`src/rtl/mem_seq_pkg.sv`:
```
// Shared types and constants for the byte-port memory sequencer.
package mem_seq_pkg;

    localparam int BEATS = 4;

    localparam logic OWNER_IF = 1'b0;
    localparam logic OWNER_DM = 1'b1;

    typedef enum logic [2:0] {
        IDLE,
        ISSUE,
        WAIT,
        RESP,
        HALTED
    } state_t;

endpackage

```
`src/rtl/mem_byte_lane.sv`:
```
// Byte-beat datapath: serialises store words MSB first and assembles
// big-endian load words from the read byte stream.
module mem_byte_lane
    import mem_seq_pkg::*;
(
    input  logic                 clk,
    input  logic                 rst_n,
    input  logic                 load,
    input  logic                 we,
    input  logic                 step,
    input  logic [8*BEATS-1:0]   wdata,
    input  logic [7:0]           rd_byte,
    output logic [7:0]           wr_byte,
    output logic [8*BEATS-1:0]   word
);

    logic [8*BEATS-1:0] sreg;

    // One register serves both directions; only one access is in flight.
    always_ff @(posedge clk or negedge rst_n) begin
        if (!rst_n) begin
            sreg    <= '0;
            wr_byte <= '0;
        end else if (load) begin
            sreg <= {wdata[8*BEATS-9:0], 8'h00};
            if (we) wr_byte <= wdata[8*BEATS-1 -: 8];
        end else if (step) begin
            if (we) begin
                wr_byte <= sreg[8*BEATS-1 -: 8];
                sreg    <= {sreg[8*BEATS-9:0], 8'h00};
            end else begin
                sreg <= {sreg[8*BEATS-9:0], rd_byte};
            end
        end
    end

    // The final byte arrives after the last beat; fold it in combinationally.
    assign word = {sreg[8*BEATS-9:0], rd_byte};

endmodule

```
`src/rtl/mem_port_sequencer.sv`:
```
// Shares the byte-wide unified memory port between fetch and data requesters,
// turning each 32-bit access into four big-endian byte beats; parks on halt.
module mem_port_sequencer
    import mem_seq_pkg::*;
#(
    parameter int ADDR_W = 16
) (
    input  logic              mem_Clk,
    input  logic              rst_n,
    input  logic              halt_f,
    input  logic              if_req,
    input  logic [31:0]       if_addr,
    output logic              if_valid,
    output logic [31:0]       if_rdata,
    input  logic              dm_req,
    input  logic              dm_we,
    input  logic [31:0]       dm_addr,
    input  logic [31:0]       dm_wdata,
    output logic              dm_valid,
    output logic [31:0]       dm_rdata,
    output logic              mem_en,
    output logic              mem_we,
    output logic [ADDR_W-1:0] mem_addr,
    output logic [7:0]        mem_wdata,
    input  logic [7:0]        mem_rdata,
    output logic              halted
);

    localparam logic [1:0] LAST = 2'(BEATS - 1);

    state_t      state;
    logic [1:0]  k;
    logic        we_q;
    logic        owner;
    logic        last_grant;
    logic        halt_seen;

    logic              grant_dm;
    logic              g_own;
    logic              g_we;
    logic [ADDR_W-1:0] g_addr;
    logic              do_grant;
    logic              step;
    logic [31:0]       word;

    logic unused_addr_hi;
    assign unused_addr_hi = ^{if_addr[31:ADDR_W], dm_addr[31:ADDR_W]};

    always_comb begin
        grant_dm = dm_req && (!if_req || last_grant == OWNER_IF);
        g_own    = grant_dm ? OWNER_DM : OWNER_IF;
        g_we     = grant_dm && dm_we;
        g_addr   = grant_dm ? dm_addr[ADDR_W-1:0] : if_addr[ADDR_W-1:0];
        // A halt seen mid-access wins over any request pending at RESP.
        do_grant = (if_req || dm_req) &&
                   ((state == IDLE && !halt_f) || (state == RESP && !halt_seen));
        step     = (state == ISSUE) && (!we_q || k != LAST);
    end

    mem_byte_lane u_lane (
        .clk     (mem_Clk),
        .rst_n   (rst_n),
        .load    (do_grant),
        .we      (do_grant ? g_we : we_q),
        .step    (step),
        .wdata   (dm_wdata),
        .rd_byte (mem_rdata),
        .wr_byte (mem_wdata),
        .word    (word)
    );

    always_ff @(posedge mem_Clk or negedge rst_n) begin
        if (!rst_n) begin
            state      <= IDLE;
            k          <= '0;
            we_q       <= 1'b0;
            owner      <= OWNER_IF;
            last_grant <= OWNER_IF;
            halt_seen  <= 1'b0;
            if_valid   <= 1'b0;
            dm_valid   <= 1'b0;
            if_rdata   <= '0;
            dm_rdata   <= '0;
            mem_en     <= 1'b0;
            mem_we     <= 1'b0;
            mem_addr   <= '0;
            halted     <= 1'b0;
        end else begin
            if_valid <= 1'b0;
            dm_valid <= 1'b0;
            mem_en   <= 1'b0;
            mem_we   <= 1'b0;
            if (do_grant) begin
                state      <= ISSUE;
                k          <= '0;
                owner      <= g_own;
                last_grant <= g_own;
                we_q       <= g_we;
                mem_en     <= 1'b1;
                mem_we     <= g_we;
                mem_addr   <= g_addr;
            end else begin
                case (state)
                    IDLE: begin
                        if (halt_f) begin
                            state  <= HALTED;
                            halted <= 1'b1;
                        end
                    end
                    ISSUE: begin
                        if (halt_f) halt_seen <= 1'b1;
                        if (k == LAST) begin
                            if (we_q) begin
                                state    <= RESP;
                                dm_valid <= (owner == OWNER_DM);
                                if_valid <= (owner == OWNER_IF);
                            end else begin
                                state <= WAIT;
                            end
                        end else begin
                            k        <= k + 2'd1;
                            mem_en   <= 1'b1;
                            mem_we   <= we_q;
                            mem_addr <= mem_addr + ADDR_W'(1);
                        end
                    end
                    WAIT: begin
                        if (halt_f) halt_seen <= 1'b1;
                        state <= RESP;
                        if (owner == OWNER_DM) begin
                            dm_valid <= 1'b1;
                            dm_rdata <= word;
                        end else begin
                            if_valid <= 1'b1;
                            if_rdata <= word;
                        end
                    end
                    RESP: begin
                        if (halt_seen || halt_f) begin
                            state  <= HALTED;
                            halted <= 1'b1;
                        end else begin
                            state <= IDLE;
                        end
                    end
                    HALTED: ;
                    default: state <= IDLE;
                endcase
            end
        end
    end

endmodule

```
`config.mk`:
```
export PLATFORM = asap7
export DESIGN_NAME = mem_port_sequencer
export DESIGN_NICKNAME = d
export VERILOG_FILES = /design/src/rtl/mem_seq_pkg.sv /design/src/rtl/mem_byte_lane.sv /design/src/rtl/mem_port_sequencer.sv
export SDC_FILE = /design/constraint.sdc
export NUM_CORES = 1
export LEC_CHECK = 0
export BUFFER_PORTS_ARGS = -buffer_cell BUFx2_ASAP7_75t_R
export CORE_ASPECT_RATIO = 0.8
export CORE_MARGIN = 0.5
export CORE_UTILIZATION = 35
export CORNER = BC
export DETAILED_ROUTE_END_ITERATION = 16
export PLACE_DENSITY_LB_ADDON = 0.3
export SLEW_MARGIN = 30
export SYNTH_ARGS = -nofsm -noshare
export SYNTH_HDL_FRONTEND = slang
export SYNTH_SLANG_ARGS = --single-unit
```
`constraint.sdc`:
```
# times in ps, capacitances in fF
create_clock -name mem_Clk -period 365 [get_ports mem_Clk]
set_input_delay 18.25 -clock mem_Clk [delete_from_list [all_inputs] [get_ports mem_Clk]]
set_output_delay 18.25 -clock mem_Clk [all_outputs]
set_load 5 [all_outputs]
```
==> results of run 1 <==
[cell usage in the layout (no fill, tap or decap), types with 5 or more instances in the layout]
cell,instances
OA21x2,66
INVx1,134
TIEHIx1,133
AO21x1,90
BUFx2,301
NOR2x1,11
OR3x1,37
AND3x1,26
BUFx3,7
BUFx10,16
OA211x2,11
INVx5,5
AO32x1,30
OR2x2,8
NAND2x1,15
AND2x2,32
DFFASRHQNx1,133
[registers in the layout, indices dropped and copies added (netlist names)]
| signal | flops |
|---|---|
| mem_en | 1 |
| mem_addr | 16 |
| if_rdata | 32 |
| we_q | 1 |
| last_grant | 1 |
| k | 2 |
| mem_we | 1 |
| halt_seen | 1 |
| dm_rdata | 32 |
| u_lane.wr_byte | 8 |
| u_lane.sreg | 32 |
| state | 3 |
| halted | 1 |
| dm_valid | 1 |
| if_valid | 1 |
[stage by stage]
step	instances	setup WS (ps)	power [mW]	hold slack, ps
after floorplan	806	168	2.43	1.35
after global placement	1047	108	2.72	34.2
after detailed placement	1047	109	2.73	34.4
after CTS	1207	99.1	3.38	0.425
after global routing	1211	89.8	3.48	0.434
final	1211	96.5	3.37	1.91
[synthesized netlist by cell type, types with 11 or more instances]
master and count:
AO21x1 90, AND3x1 26, AND2x2 32, NAND2x1 15, OA211x2 11, BUFx2 30
AO32x1 30, OR3x1 37, INVx1 134, DFFASRHQNx1 133, OA21x2 66, NOR2x1 11
[where the power goes]
group	internal [mW]	switching [mW]
logic	0.763	0.960
registers	0.929	0.139
clock network	0.323	0.252
[logic make-up (layout without fill, tap and decap cells)]
kind of cell,Yosys count,after routing,share of synthesized area
XOR/XNOR,4,4,0.00686
flip-flops,133,133,0.527
buffers and inverters,179,476,0.103
AND/OR/NAND/NOR,139,139,0.130
other,1,133,0.000457
AO/OA/AOI/OAI,218,218,0.233
[area by class of cell]
cell class                 instances  area, um^2  share of cell area
clock buffer                      20        3.95              0.0307
clock inverter                    12        1.31              0.0102
inverter                         135        5.92              0.0460
multi-input combinational        361        35.3               0.275
sequential                       133        50.4               0.392
tap                              108        3.15              0.0245
tie                              133        5.82              0.0452
timing repair buffer             309        22.7               0.177
[tightest hold or removal path: stages]
cell	delay (ps)
BUFx2	11
BUFx2	12
AND3x1	10
AO21x1	12
OA21x2	16
[worst max-delay path by stage]
stage	depth (start not counted)	startpoint	to
after floorplan	6	state[1]	mem_addr[6]
after global placement	4	we_q	u_lane.wr_byte[2]
after detailed placement	4	we_q	u_lane.wr_byte[3]
after CTS	6	state[2]	u_lane.sreg[6]
after global routing	6	state[2]	u_lane.sreg[6]
final	7	state[2]	mem_addr[9]
[routing by layer]
layer	share of wire	vias to the layer above	track usage
M1	-	2936	-
M3	0.49	489	0.194
M6	0	0	0
M2	0.39	4343	0.220
M5	0.032	0	0.0258
M4	0.089	110	0.0263
M7	0	-	0
==> summary.txt, run 1 <==
Logic synthesis
  • Average size of a mapped cell: roughly 0.14 um^2
  • Most area-hungry cell type in the Yosys netlist: DFFASRHQNx1
  • Top FF cell, synth: DFFASRHQNx1
  • Yosys reg bits: approximately 130
  • Post-synthesis sequential area ratio: 0.527
  • Synth warnings: 1
  • Top-area cell type share of the netlist area: 0.527
  • Unique masters post-synth: 37
  • Mapped Area: around 96 um^2
  • FFs w/ async S/R, synth: 1.00
  • Area contributors post-synth: DFFASRHQNx1 (53%), AO21x1 (8.2%), OA21x2 (7.0%)
  • Mapped Cells: a little under 700

Setup path
  • CP Launch Type: register
  • Crit Path Class: register to register
  • RR Startpoint: state[2]
  • CP Capture Type: register
  • R2R Setup Slk: 96 ps
  • Worst endpoint required time: around 410 ps
  • CP max stage cell: DFFASRHQNx1
  • Buffers plus inverters on the worst setup path: 2
  • Crit path max fanout: 29
  • Crit path DAT: 316 ps
  • Reg2reg end: mem_addr[9]
  • Delay of the slowest critical-path stage: approximately 62 ps
  • CP delay by family, top: compound AO/OA/AOI/OAI gates
  • Critical-path cell list: AND2x2, AO32x2, NAND2x2, BUFx3, OA211x2, AOI211x1, BUFx2
  • Worst R2R Path Depth: 7

Die
  • I/O pins: between 200 and 250
  • Starting Density: 0.356
  • Die width: slightly below 20 um
  • Die ar.: 308 um^2
  • Total core area: 268 um^2
  • Die height: ~16 um
  • Site Rows: 54

Clock tree
  • TritonCTS Buffers: 17
  • H-tree Lvls: 4
  • Max Buffers Root-to-Sink: 2
  • TritonCTS clock tree: built
  • Post-CTS setup repair buffer count: 0
  • Sink Count: approximately 130
  • CTS clock-pin slew for the worst setup and hold paths: between 10 and 15 ps
  • CTS root buf: BUFx4
  • Worst-skew pair later-pin latency: 62 ps
  • Post-CTS Resized: 0
  • CTS hold repair buffers: 128

Global routing
  • Overall global routing resource usage: 0.0953
  • Grt ovf: 0
  • Global-route wire length before repair: 3.70 mm
  • Number of global-route vias before repair: ~7400
  • Largest net degree at the start of global routing: 60

Routing
  • Total number of vias: 7878
  • WL final: around 2.3 mm
  • WL/cell: slightly below 2 um
  • DRT iter0 DRCs: a little over 200
  • M3 WL post-DR: around 1.1 mm
  • M4 wire len: 210 um
  • M2 WL: roughly 920 um
  • Post-route ant nets: 0
  • Drt first pass iters: 4
  • Mean number of vias per cell: ~6.5
  • DRC: 0

Hold path
  • Hold path startpoint: dm_wdata[27]
  • Hold/Removal Path Class: input pin to register
  • Hold-critical path endpoint: u_lane.wr_byte[3]
  • Hold depth: 5

STA
  • Final Cycle Share: 0.736
  • Worst-margin pin slew: between 200 and 250 ps
  • F_max: 3720 MHz
  • Final Max Slew Viols: 0
  • Clock Skew: ~3.7 ps
  • Final TNS setup: 0 ps
  • Final hold vios: 0
  • RSZ-0062 raised after global routing: false
  • Rel. slew slack: 0.374
  • Fin crit period: ~270 ps
  • Setup Viol. Count Final: 0

Placed design
  • Dpl hpwl: approximately 1.6 mm
  • Final RePlAce weighted congestion: between 0.5 and 0.6
  • I/O Buffers: 170
  • DP Area: between 100 and 150 um^2

Finish
  • Synthesis-to-layout area growth: 34.4%
  • N_diodes: 0
  • Final Util: 0.479
  • # fillers: 1457
  • Layout Nets: 1200
  • Share of cells above drive strength 1: 0.427
  • Post-route cell area: about 130 um^2

Power and ir drop
  • Lkg Pwr: 60.3 nW
  • Power Density: 26200 nW/um^2
  • IR drop worst, VDD: between 5000 and 6000 uV

Run status
  • Outcome: complete, no violations

Flow run
  • Max Cap Viol: 0
(Power assumes the default switching activity.)
==> run 2, diff against run 1 <==
--- a/config.mk
+++ b/config.mk
@@ -5,6 +5,7 @@
 export SDC_FILE = /design/constraint.sdc
 export NUM_CORES = 1
 export LEC_CHECK = 0
+export ABC_AREA = 1
 export BUFFER_PORTS_ARGS = -buffer_cell BUFx2_ASAP7_75t_R
 export CORE_ASPECT_RATIO = 0.8
 export CORE_MARGIN = 0.5
==> constraint.sdc (replaced) <==
# times in ps, capacitances in fF
create_clock -name mem_Clk -period 240 [get_ports mem_Clk]
set_input_delay 12 -clock mem_Clk [delete_from_list [all_inputs] [get_ports mem_Clk]]
set_output_delay 12 -clock mem_Clk [all_outputs]
set_load 5 [all_outputs]
==> run 2 against run 1 <==
  * Fmax increased by 16%
  * Global-route usage decreased by 0.27 points
  * Combinational power decreased by 38%
  * Core utilization increased by 2.7 points
  * Clock power increased by 48%
  * Worst setup slack got worse by 88 ps
  * Final cell count increased by 15%
  * Sequential share of layout area decreased by 4.4 points
  * Clock skew increased by 3.7 ps
  * Synthesized cell count increased by 7.1%
  * Die area increased by 5.2%
  * Flip-flop and latch count unchanged
  * Largest cell class unchanged
  * Highest routed layer unchanged
==> summary.txt, run 2 <==
Run status
  • Outcome: complete, no violations

Setup path
  • CP Depth: 9
  • Critical-path cell list: BUFx3, NOR2x1, NAND3x1, AOI21x1, BUFx10, AOI22x1, BUFx2, OAI21x1, BUFx2
  • Crit Path Class: register to register
  • CP Launch Type: register
  • Crit path max fanout: 30
  • CP delay by family, top: buffers and inverters
  • Delay of the slowest critical-path stage: approximately 50 ps
  • Buffers plus inverters on the worst setup path: 4
  • CP Capture Type: register
  • Worst R2R Path Depth: 9
  • Most used cell, CP: BUFx2
  • CP max stage cell: DFFASRHQNx1
  • Worst endpoint required time: 288 ps
  • R2R Setup Slk: just over 8 ps
  • Crit path DAT: 280 ps

Global routing
  • Global-route wire length before repair: 3.83 mm
  • Largest net degree at the start of global routing: 47
  • Grt ovf: 0
  • Overall global routing resource usage: 0.0925
  • Number of global-route vias before repair: 7830

Hold path
  • Hold/Removal Path Class: input pin to register
  • Hold depth: 5

Placed design
  • I/O Buffers: 170
  • DP Worst Slack: roughly 10 ps
  • DP Area: 123 um^2
  • Dpl hpwl: between 1.5 and 2 mm
  • Final RePlAce weighted congestion: roughly 0.55

STA
  • Worst-margin pin slew: ~99 ps
  • Final Max Slew Viols: 0
  • Worst setup margin: 8.27 ps
  • Final Cycle Share: 0.966
  • Clock Skew: around 7.4 ps
  • F_max: between 4000 and 5000 MHz
  • Rel. slew slack: 0.691
  • Final TNS setup: 0 ps
  • Setup Viol. Count Final: 0
  • Final hold vios: 0
  • Fin crit period: between 200 and 250 ps

Clock tree
  • TritonCTS Buffers: 17
  • TritonCTS clock tree: built
  • CTS root buf: BUFx4
  • Sink Count: 133
  • Max Buffers Root-to-Sink: 2
  • H-tree Lvls: 4
  • CTS clock-pin slew for the worst setup and hold paths: between 10 and 15 ps
  • Worst-skew pair later-pin latency: between 60 and 70 ps

Logic synthesis
  • FFs w/ async S/R, synth: 1.00
  • Synth warnings: 1
  • Yosys reg bits: 133
  • Mapped Cells: between 700 and 800
  • Synth cell count leaders: DFFASRHQNx1 (133), INVx1 (129), AO21x1 (94)
  • Top-area cell type share of the netlist area: 0.500
  • Post-synthesis sequential area ratio: 0.500
  • Top FF cell, synth: DFFASRHQNx1
  • Average size of a mapped cell: 0.140 um^2
  • Mapped Area: just over 100 um^2
  • Unique masters post-synth: 30
  • Most frequent cell after synthesis: DFFASRHQNx1
  • Most area-hungry cell type in the Yosys netlist: DFFASRHQNx1
  • Area contributors post-synth: DFFASRHQNx1 (50%), AO21x1 (8.1%), NOR2x1 (7.8%)

Routing
  • Drt first pass iters: 3
  • Mean number of vias per cell: 5.98
  • WL final: 2.42 mm
  • Post-route ant nets: 0
  • WL/cell: around 1.7 um
  • Total number of vias: between 8000 and 9000
  • DRT iter0 DRCs: roughly 160
  • DRC: 0

Power and ir drop
  • Lkg Pwr: approximately 78 nW
  • Power Density: roughly 21000 nW/um^2
  • IR drop worst, VDD: between 5000 and 6000 uV

Finish
  • Post-route cell area: 145 um^2
  • Layout Nets: ~1400
  • N_diodes: 0
  • Share of cells above drive strength 1: 0.400
  • Synthesis-to-layout area growth: 43.4%
  • Commonest non-fill, non-tap cells in the layout: BUFx2 (400), DFFASRHQNx1 (133), TIEHIx1 (133)
  • Largest regs: dm_rdata (32), if_rdata (32), u_lane.sreg (32)
  • Commonest non-fill, non-tap cell in the layout: BUFx2

Die
  • Starting Density: 0.353
  • Die height: approximately 16 um
  • Site Rows: 56
  • Die ar.: roughly 320 um^2
  • I/O pins: 203
  • Total core area: ~290 um^2
  • Die width: roughly 20 um

Flow run
  • Max Cap Viol: 0
## run 2: changes by cell type in the layout (fill, tap and decap cells not counted), sizes merged, moves of 10 or more
cell	delta
NAND2	+51
OA21	-59
AOI22	+23
OR3	-38
AOI21	+14
OAI21	+40
OA211	-10
BUF	+125
AO32	-31
AND2	-11
NOR2	+80
## run 2: final cells by class
| cell class | instances | area, um^2 |
|---|---|---|
| clock buffer | 20 | 3.91 |
| clock inverter | 11 | 0.904 |
| fill | 1501 | 141 |
| inverter | 132 | 5.82 |
| multi-input combinational | 419 | 41.9 |
| sequential | 133 | 50.4 |
| tap | 112 | 3.27 |
| tie | 133 | 5.82 |
| timing repair buffer | 434 | 32.7 |
## run 2: where the power goes
part	switching (mW)	internal [mW]
clock network	0.369	0.481
registers	0.228	0.855
logic	0.589	0.467
total	1.19	1.80
## run 2: routing by layer
layer | track usage | up-vias | wire length, um
M7 | 0 | - | 0
M6 | 0 | 0 | 0
M5 | 0.0221 | 0 | 71
M4 | 0.0316 | 106 | 224
M3 | 0.178 | 465 | 1150
M2 | 0.223 | 4522 | 973
M1 | - | 3240 | -
## run 2: kinds of logic after synthesis
group	share of synthesized area
AND/OR/NAND/NOR	0.193
XOR/XNOR	0.00636
flip-flops	0.500
AO/OA/AOI/OAI	0.214
other	0.000433
buffers and inverters	0.0868
## run 2: worst reg2reg max path, stage delays in order, from the launching register on
cell and delay (ps):
DFFASRHQNx1 51, BUFx3 20, NOR2x1 12, NAND3x1 13, AOI21x1 30, BUFx10 33
AOI22x1 20, BUFx2 19, OAI21x1 5, BUFx2 15
## run 2: per-stage QoR
| stage | hold WS (ps) | std cells | utilization | total power [mW] |
|---|---|---|---|---|
| 6_report | 3.87 | 1394 | 0.506 | 2.99 |
| 5_1_grt | 0.845 | 1394 | 0.506 | 3.09 |
| 4_1_cts | 0.352 | 1383 | 0.503 | 2.99 |
| 3_5_place_dp | 23.3 | 1129 | 0.429 | 2.03 |
| 3_3_place_gp | 24.1 | 1129 | 0.429 | 2.02 |
| 2_1_floorplan | -4.90 | 854 | - | 1.79 |
## run 2: path summary, 6_finish.rpt
path,start,endpoint
worst max-delay path,state[1],u_lane.sreg[9]
worst min-delay path,if_req,state[0]
worst max register to register,state[1],u_lane.sreg[9]
worst min register to register,u_lane.sreg[27],u_lane.sreg[27]
max in group asynchronous,rst_n,dm_rdata[5]
min in group asynchronous,rst_n,u_lane.wr_byte[6]
## run 2: what timing repair did
action / 4_1_cts / 5_1_grt
hold endpoints to repair: 120 / 7
endpoints found under the setup margin: 0 / 16
setup buffers: 0 / 4
gates resized for setup: 0 / 5
hold buffers: 223 / 7
==> run 3, diff against run 2 <==
--- a/config.mk
+++ b/config.mk
@@ -16,4 +16,6 @@
 export SLEW_MARGIN = 30
 export SYNTH_ARGS = -nofsm -noshare
 export SYNTH_HDL_FRONTEND = slang
+export SYNTH_HIERARCHICAL = 1
+export SYNTH_MINIMUM_KEEP_SIZE = 0
 export SYNTH_SLANG_ARGS = --single-unit
==> run 3 against run 2 <==
  * The run now ends with hold timing unresolved
  * Routed wire length rose by 8.3%
  * Clock-buffer cell count grew 3
  * Design area increased by 4.5%
  * Clock skew decreased by 3.6 ps
  * Final cell count up 5.7%
  * Core utilization fell by 1.9 points
  * Synthesized cell count is 17% higher
  * Critical path type unchanged
  * Largest cell class unchanged
  * Largest power group is now combinational cells
==> summary.txt, run 3 <==
Die
  • I/O pins: a little over 200
  • Starting Density: 0.357
  • Total core area: approximately 310 um^2
  • Site Rows: 58
  • Die height: approximately 17 um
  • Die width: roughly 21 um
  • Die ar.: about 350 um^2

Finish
  • Layout Nets: 1455
  • Final Util: 0.487
  • Synthesis-to-layout area growth: 36.3%
  • N_diodes: 0
  • Largest regs: dm_rdata (32), if_rdata (32), u_lane/sreg (32)
  • Commonest non-fill, non-tap cell in the layout: BUFx2
  • Post-route cell area: between 150 and 200 um^2
  • Share of cells above drive strength 1: 0.392
  • Non-filler cells, final: 1474
  • Commonest non-fill, non-tap cells in the layout: BUFx2 (392), INVx1 (147), DFFASRHQNx1 (133), TIEHIx1 (133), NAND2x1 (84)

Setup path
  • CP max stage cell: DFFASRHQNx1
  • CP Capture Type: register
  • Critical-path cell list: BUFx3, NOR2x1, NAND3x1, AOI21x1, BUFx6f, BUFx3, AND2x2, BUFx2, OAI21x1, NAND2x1
  • Worst endpoint required time: between 200 and 300 ps
  • Crit path launch: state[1]
  • CP Launch Type: register
  • Reg2reg end: u_lane/sreg[15]
  • RR Startpoint: state[1]
  • Worst setup path end: u_lane/sreg[15]
  • Crit path max fanout: 21
  • Crit path DAT: approximately 280 ps
  • R2R Setup Slk: 8 ps
  • Most used cell, CP: BUFx3
  • Worst R2R Path Depth: 10
  • Delay of the slowest critical-path stage: between 50 and 60 ps
  • Crit Path Class: register to register

Power and ir drop
  • Lkg Pwr: between 80 and 90 nW
  • IR drop worst, VDD: slightly above 7000 uV
  • Power Density: 20900 nW/um^2

Global routing
  • Largest net degree at the start of global routing: approximately 50
  • Overall global routing resource usage: 0.0922
  • Global-route wire length before repair: 4.16 mm
  • Number of global-route vias before repair: between 8000 and 9000
  • Grt ovf: 0

Routing
  • WL/cell: 1.78 um
  • DRT iter0 DRCs: 172
  • Post-route ant nets: 0
  • Mean number of vias per cell: 6.08
  • Total number of vias: approximately 9000
  • DRC: 0
  • Drt first pass iters: 4
  • WL final: between 2 and 3 mm

Hold path
  • Hold/Removal Path Class: input pin to asynchronous set/reset pin

Clock tree
  • CTS clock-pin slew for the worst setup and hold paths: roughly 12 ps
  • Max Buffers Root-to-Sink: 2
  • CTS root buf: BUFx4
  • Sink Count: 133
  • TritonCTS clock tree: built
  • Worst-skew pair later-pin latency: approximately 62 ps
  • H-tree Lvls: 4
  • Post-CTS Resized: 0
  • TritonCTS Buffers: 17

Logic synthesis
  • Most frequent cell after synthesis: INVx1
  • FFs w/ async S/R, synth: 1.00
  • Top FF cell, synth: DFFASRHQNx1
  • Most area-hungry cell type in the Yosys netlist: DFFASRHQNx1
  • Unique masters post-synth: 29
  • Mapped Cells: approximately 840
  • Area contributors post-synth: DFFASRHQNx1 (45%), NAND2x1 (6.6%), AO21x1 (6.5%)
  • Mapped Area: between 100 and 150 um^2
  • Post-synthesis sequential area ratio: 0.455
  • Top-area cell type share of the netlist area: 0.455
  • Yosys reg bits: ~130
  • Synth cell count leaders: INVx1 (147), DFFASRHQNx1 (133), NAND2x1 (84)
  • Synth warnings: 33
  • Average size of a mapped cell: roughly 0.13 um^2

Placed design
  • Dpl hpwl: ~1.8 mm
  • Placed Instances: between 1000 and 1500
  • DP Area: between 100 and 150 um^2
  • DP Worst Slack: approximately 12 ps
  • I/O Buffers: between 150 and 200
  • Final RePlAce weighted congestion: approximately 0.56

STA
  • Worst-margin pin slew: a little over 90 ps
  • RSZ-0062 raised after global routing: true
  • Worst setup margin: slightly below 8 ps
  • Rel. slew slack: 0.708
  • Final Cycle Share: 0.967
  • Fin crit period: 232 ps
  • WHS: -1.47 ps
  • Final hold vios: 1
  • Setup Viol. Count Final: 0
  • Final Max Slew Viols: 0
  • F_max: between 4000 and 5000 MHz
  • Clock Skew: between 3 and 4 ps

Run status
  • Outcome: complete, but fails checks
  • Failing checks: hold timing

Flow run
  • Max Cap Viol: 0
run 3: final cells by class:
| type | instances | area, um^2 |
|---|---|---|
| clock buffers | 23 | 4.39 |
| clock inverters | 9 | 0.787 |
| fillers | 1665 | 159 |
| inverters | 152 | 6.77 |
| multi-input cells | 482 | 47.2 |
| flip-flops and latches | 133 | 50.4 |
| well taps | 116 | 3.38 |
| tie cells | 133 | 5.82 |
| repair buffers | 426 | 32.4 |
run 3: what timing repair did:
item	4_1_cts	5_1_grt
endpoints found under the setup margin	0	32
hold endpoints to repair	116	2
hold buffers	219	2
setup buffers	0	6
run 3: worst min path at each step:
stage                     start                 to  slack, ps
floorplan                 rst_n        dm_rdata[0]         -5
global placement          rst_n       mem_addr[11]         21
detailed placement        rst_n       mem_addr[13]         19
CTS                  dm_addr[0]        mem_addr[0]       0.07
global route        if_addr[13]       mem_addr[13]          2
finish                    rst_n  u_lane/wr_byte[6]         -1
run 3: stage by stage:
step / TNS (ps) / total power, mW
after floorplan: -7.03 / 2.00
after global placement: 0 / 2.15
after detailed placement: 0 / 2.16
after CTS: 0 / 3.16
after global routing: -7.54 / 3.27
final: 0 / 3.16
run 3: metal layers:
layer,vias to the layer above,track usage,routed length (um)
M1,3456,-,-
M2,4840,0.227,1080
M3,534,0.178,1220
M4,130,0.0259,231
M5,0,0.0234,86
M6,0,0,0
M7,-,0,0
run 3: worst max-delay path, delay by kind of cell, from the launching register on:
kind | cells | cell delay [ps]
AOI/OAI and AO/OA | 2 | 31
buffers and inverters | 4 | 83
DFF | 1 | 51
and+or+nand+nor | 4 | 47
run 3: report_power, final:
group | internal [mW] | switching (mW) | leakage [nW] | total (mW)
Clock | 0.528 | 0.365 | 4.72 | 0.893
Combinational | 0.495 | 0.813 | 64.8 | 1.31
Sequential | 0.833 | 0.122 | 14.0 | 0.955
run 3: cells by family after synthesis:
| kind of cell | after synthesis | synth area share |
|---|---|---|
| flops | 133 | 0.455 |
| compound gates | 182 | 0.171 |
| other cells | 2 | 0.000789 |
| xor+xnor | 2 | 0.00289 |
| simple gates | 298 | 0.252 |
| buf+inv | 225 | 0.119 |
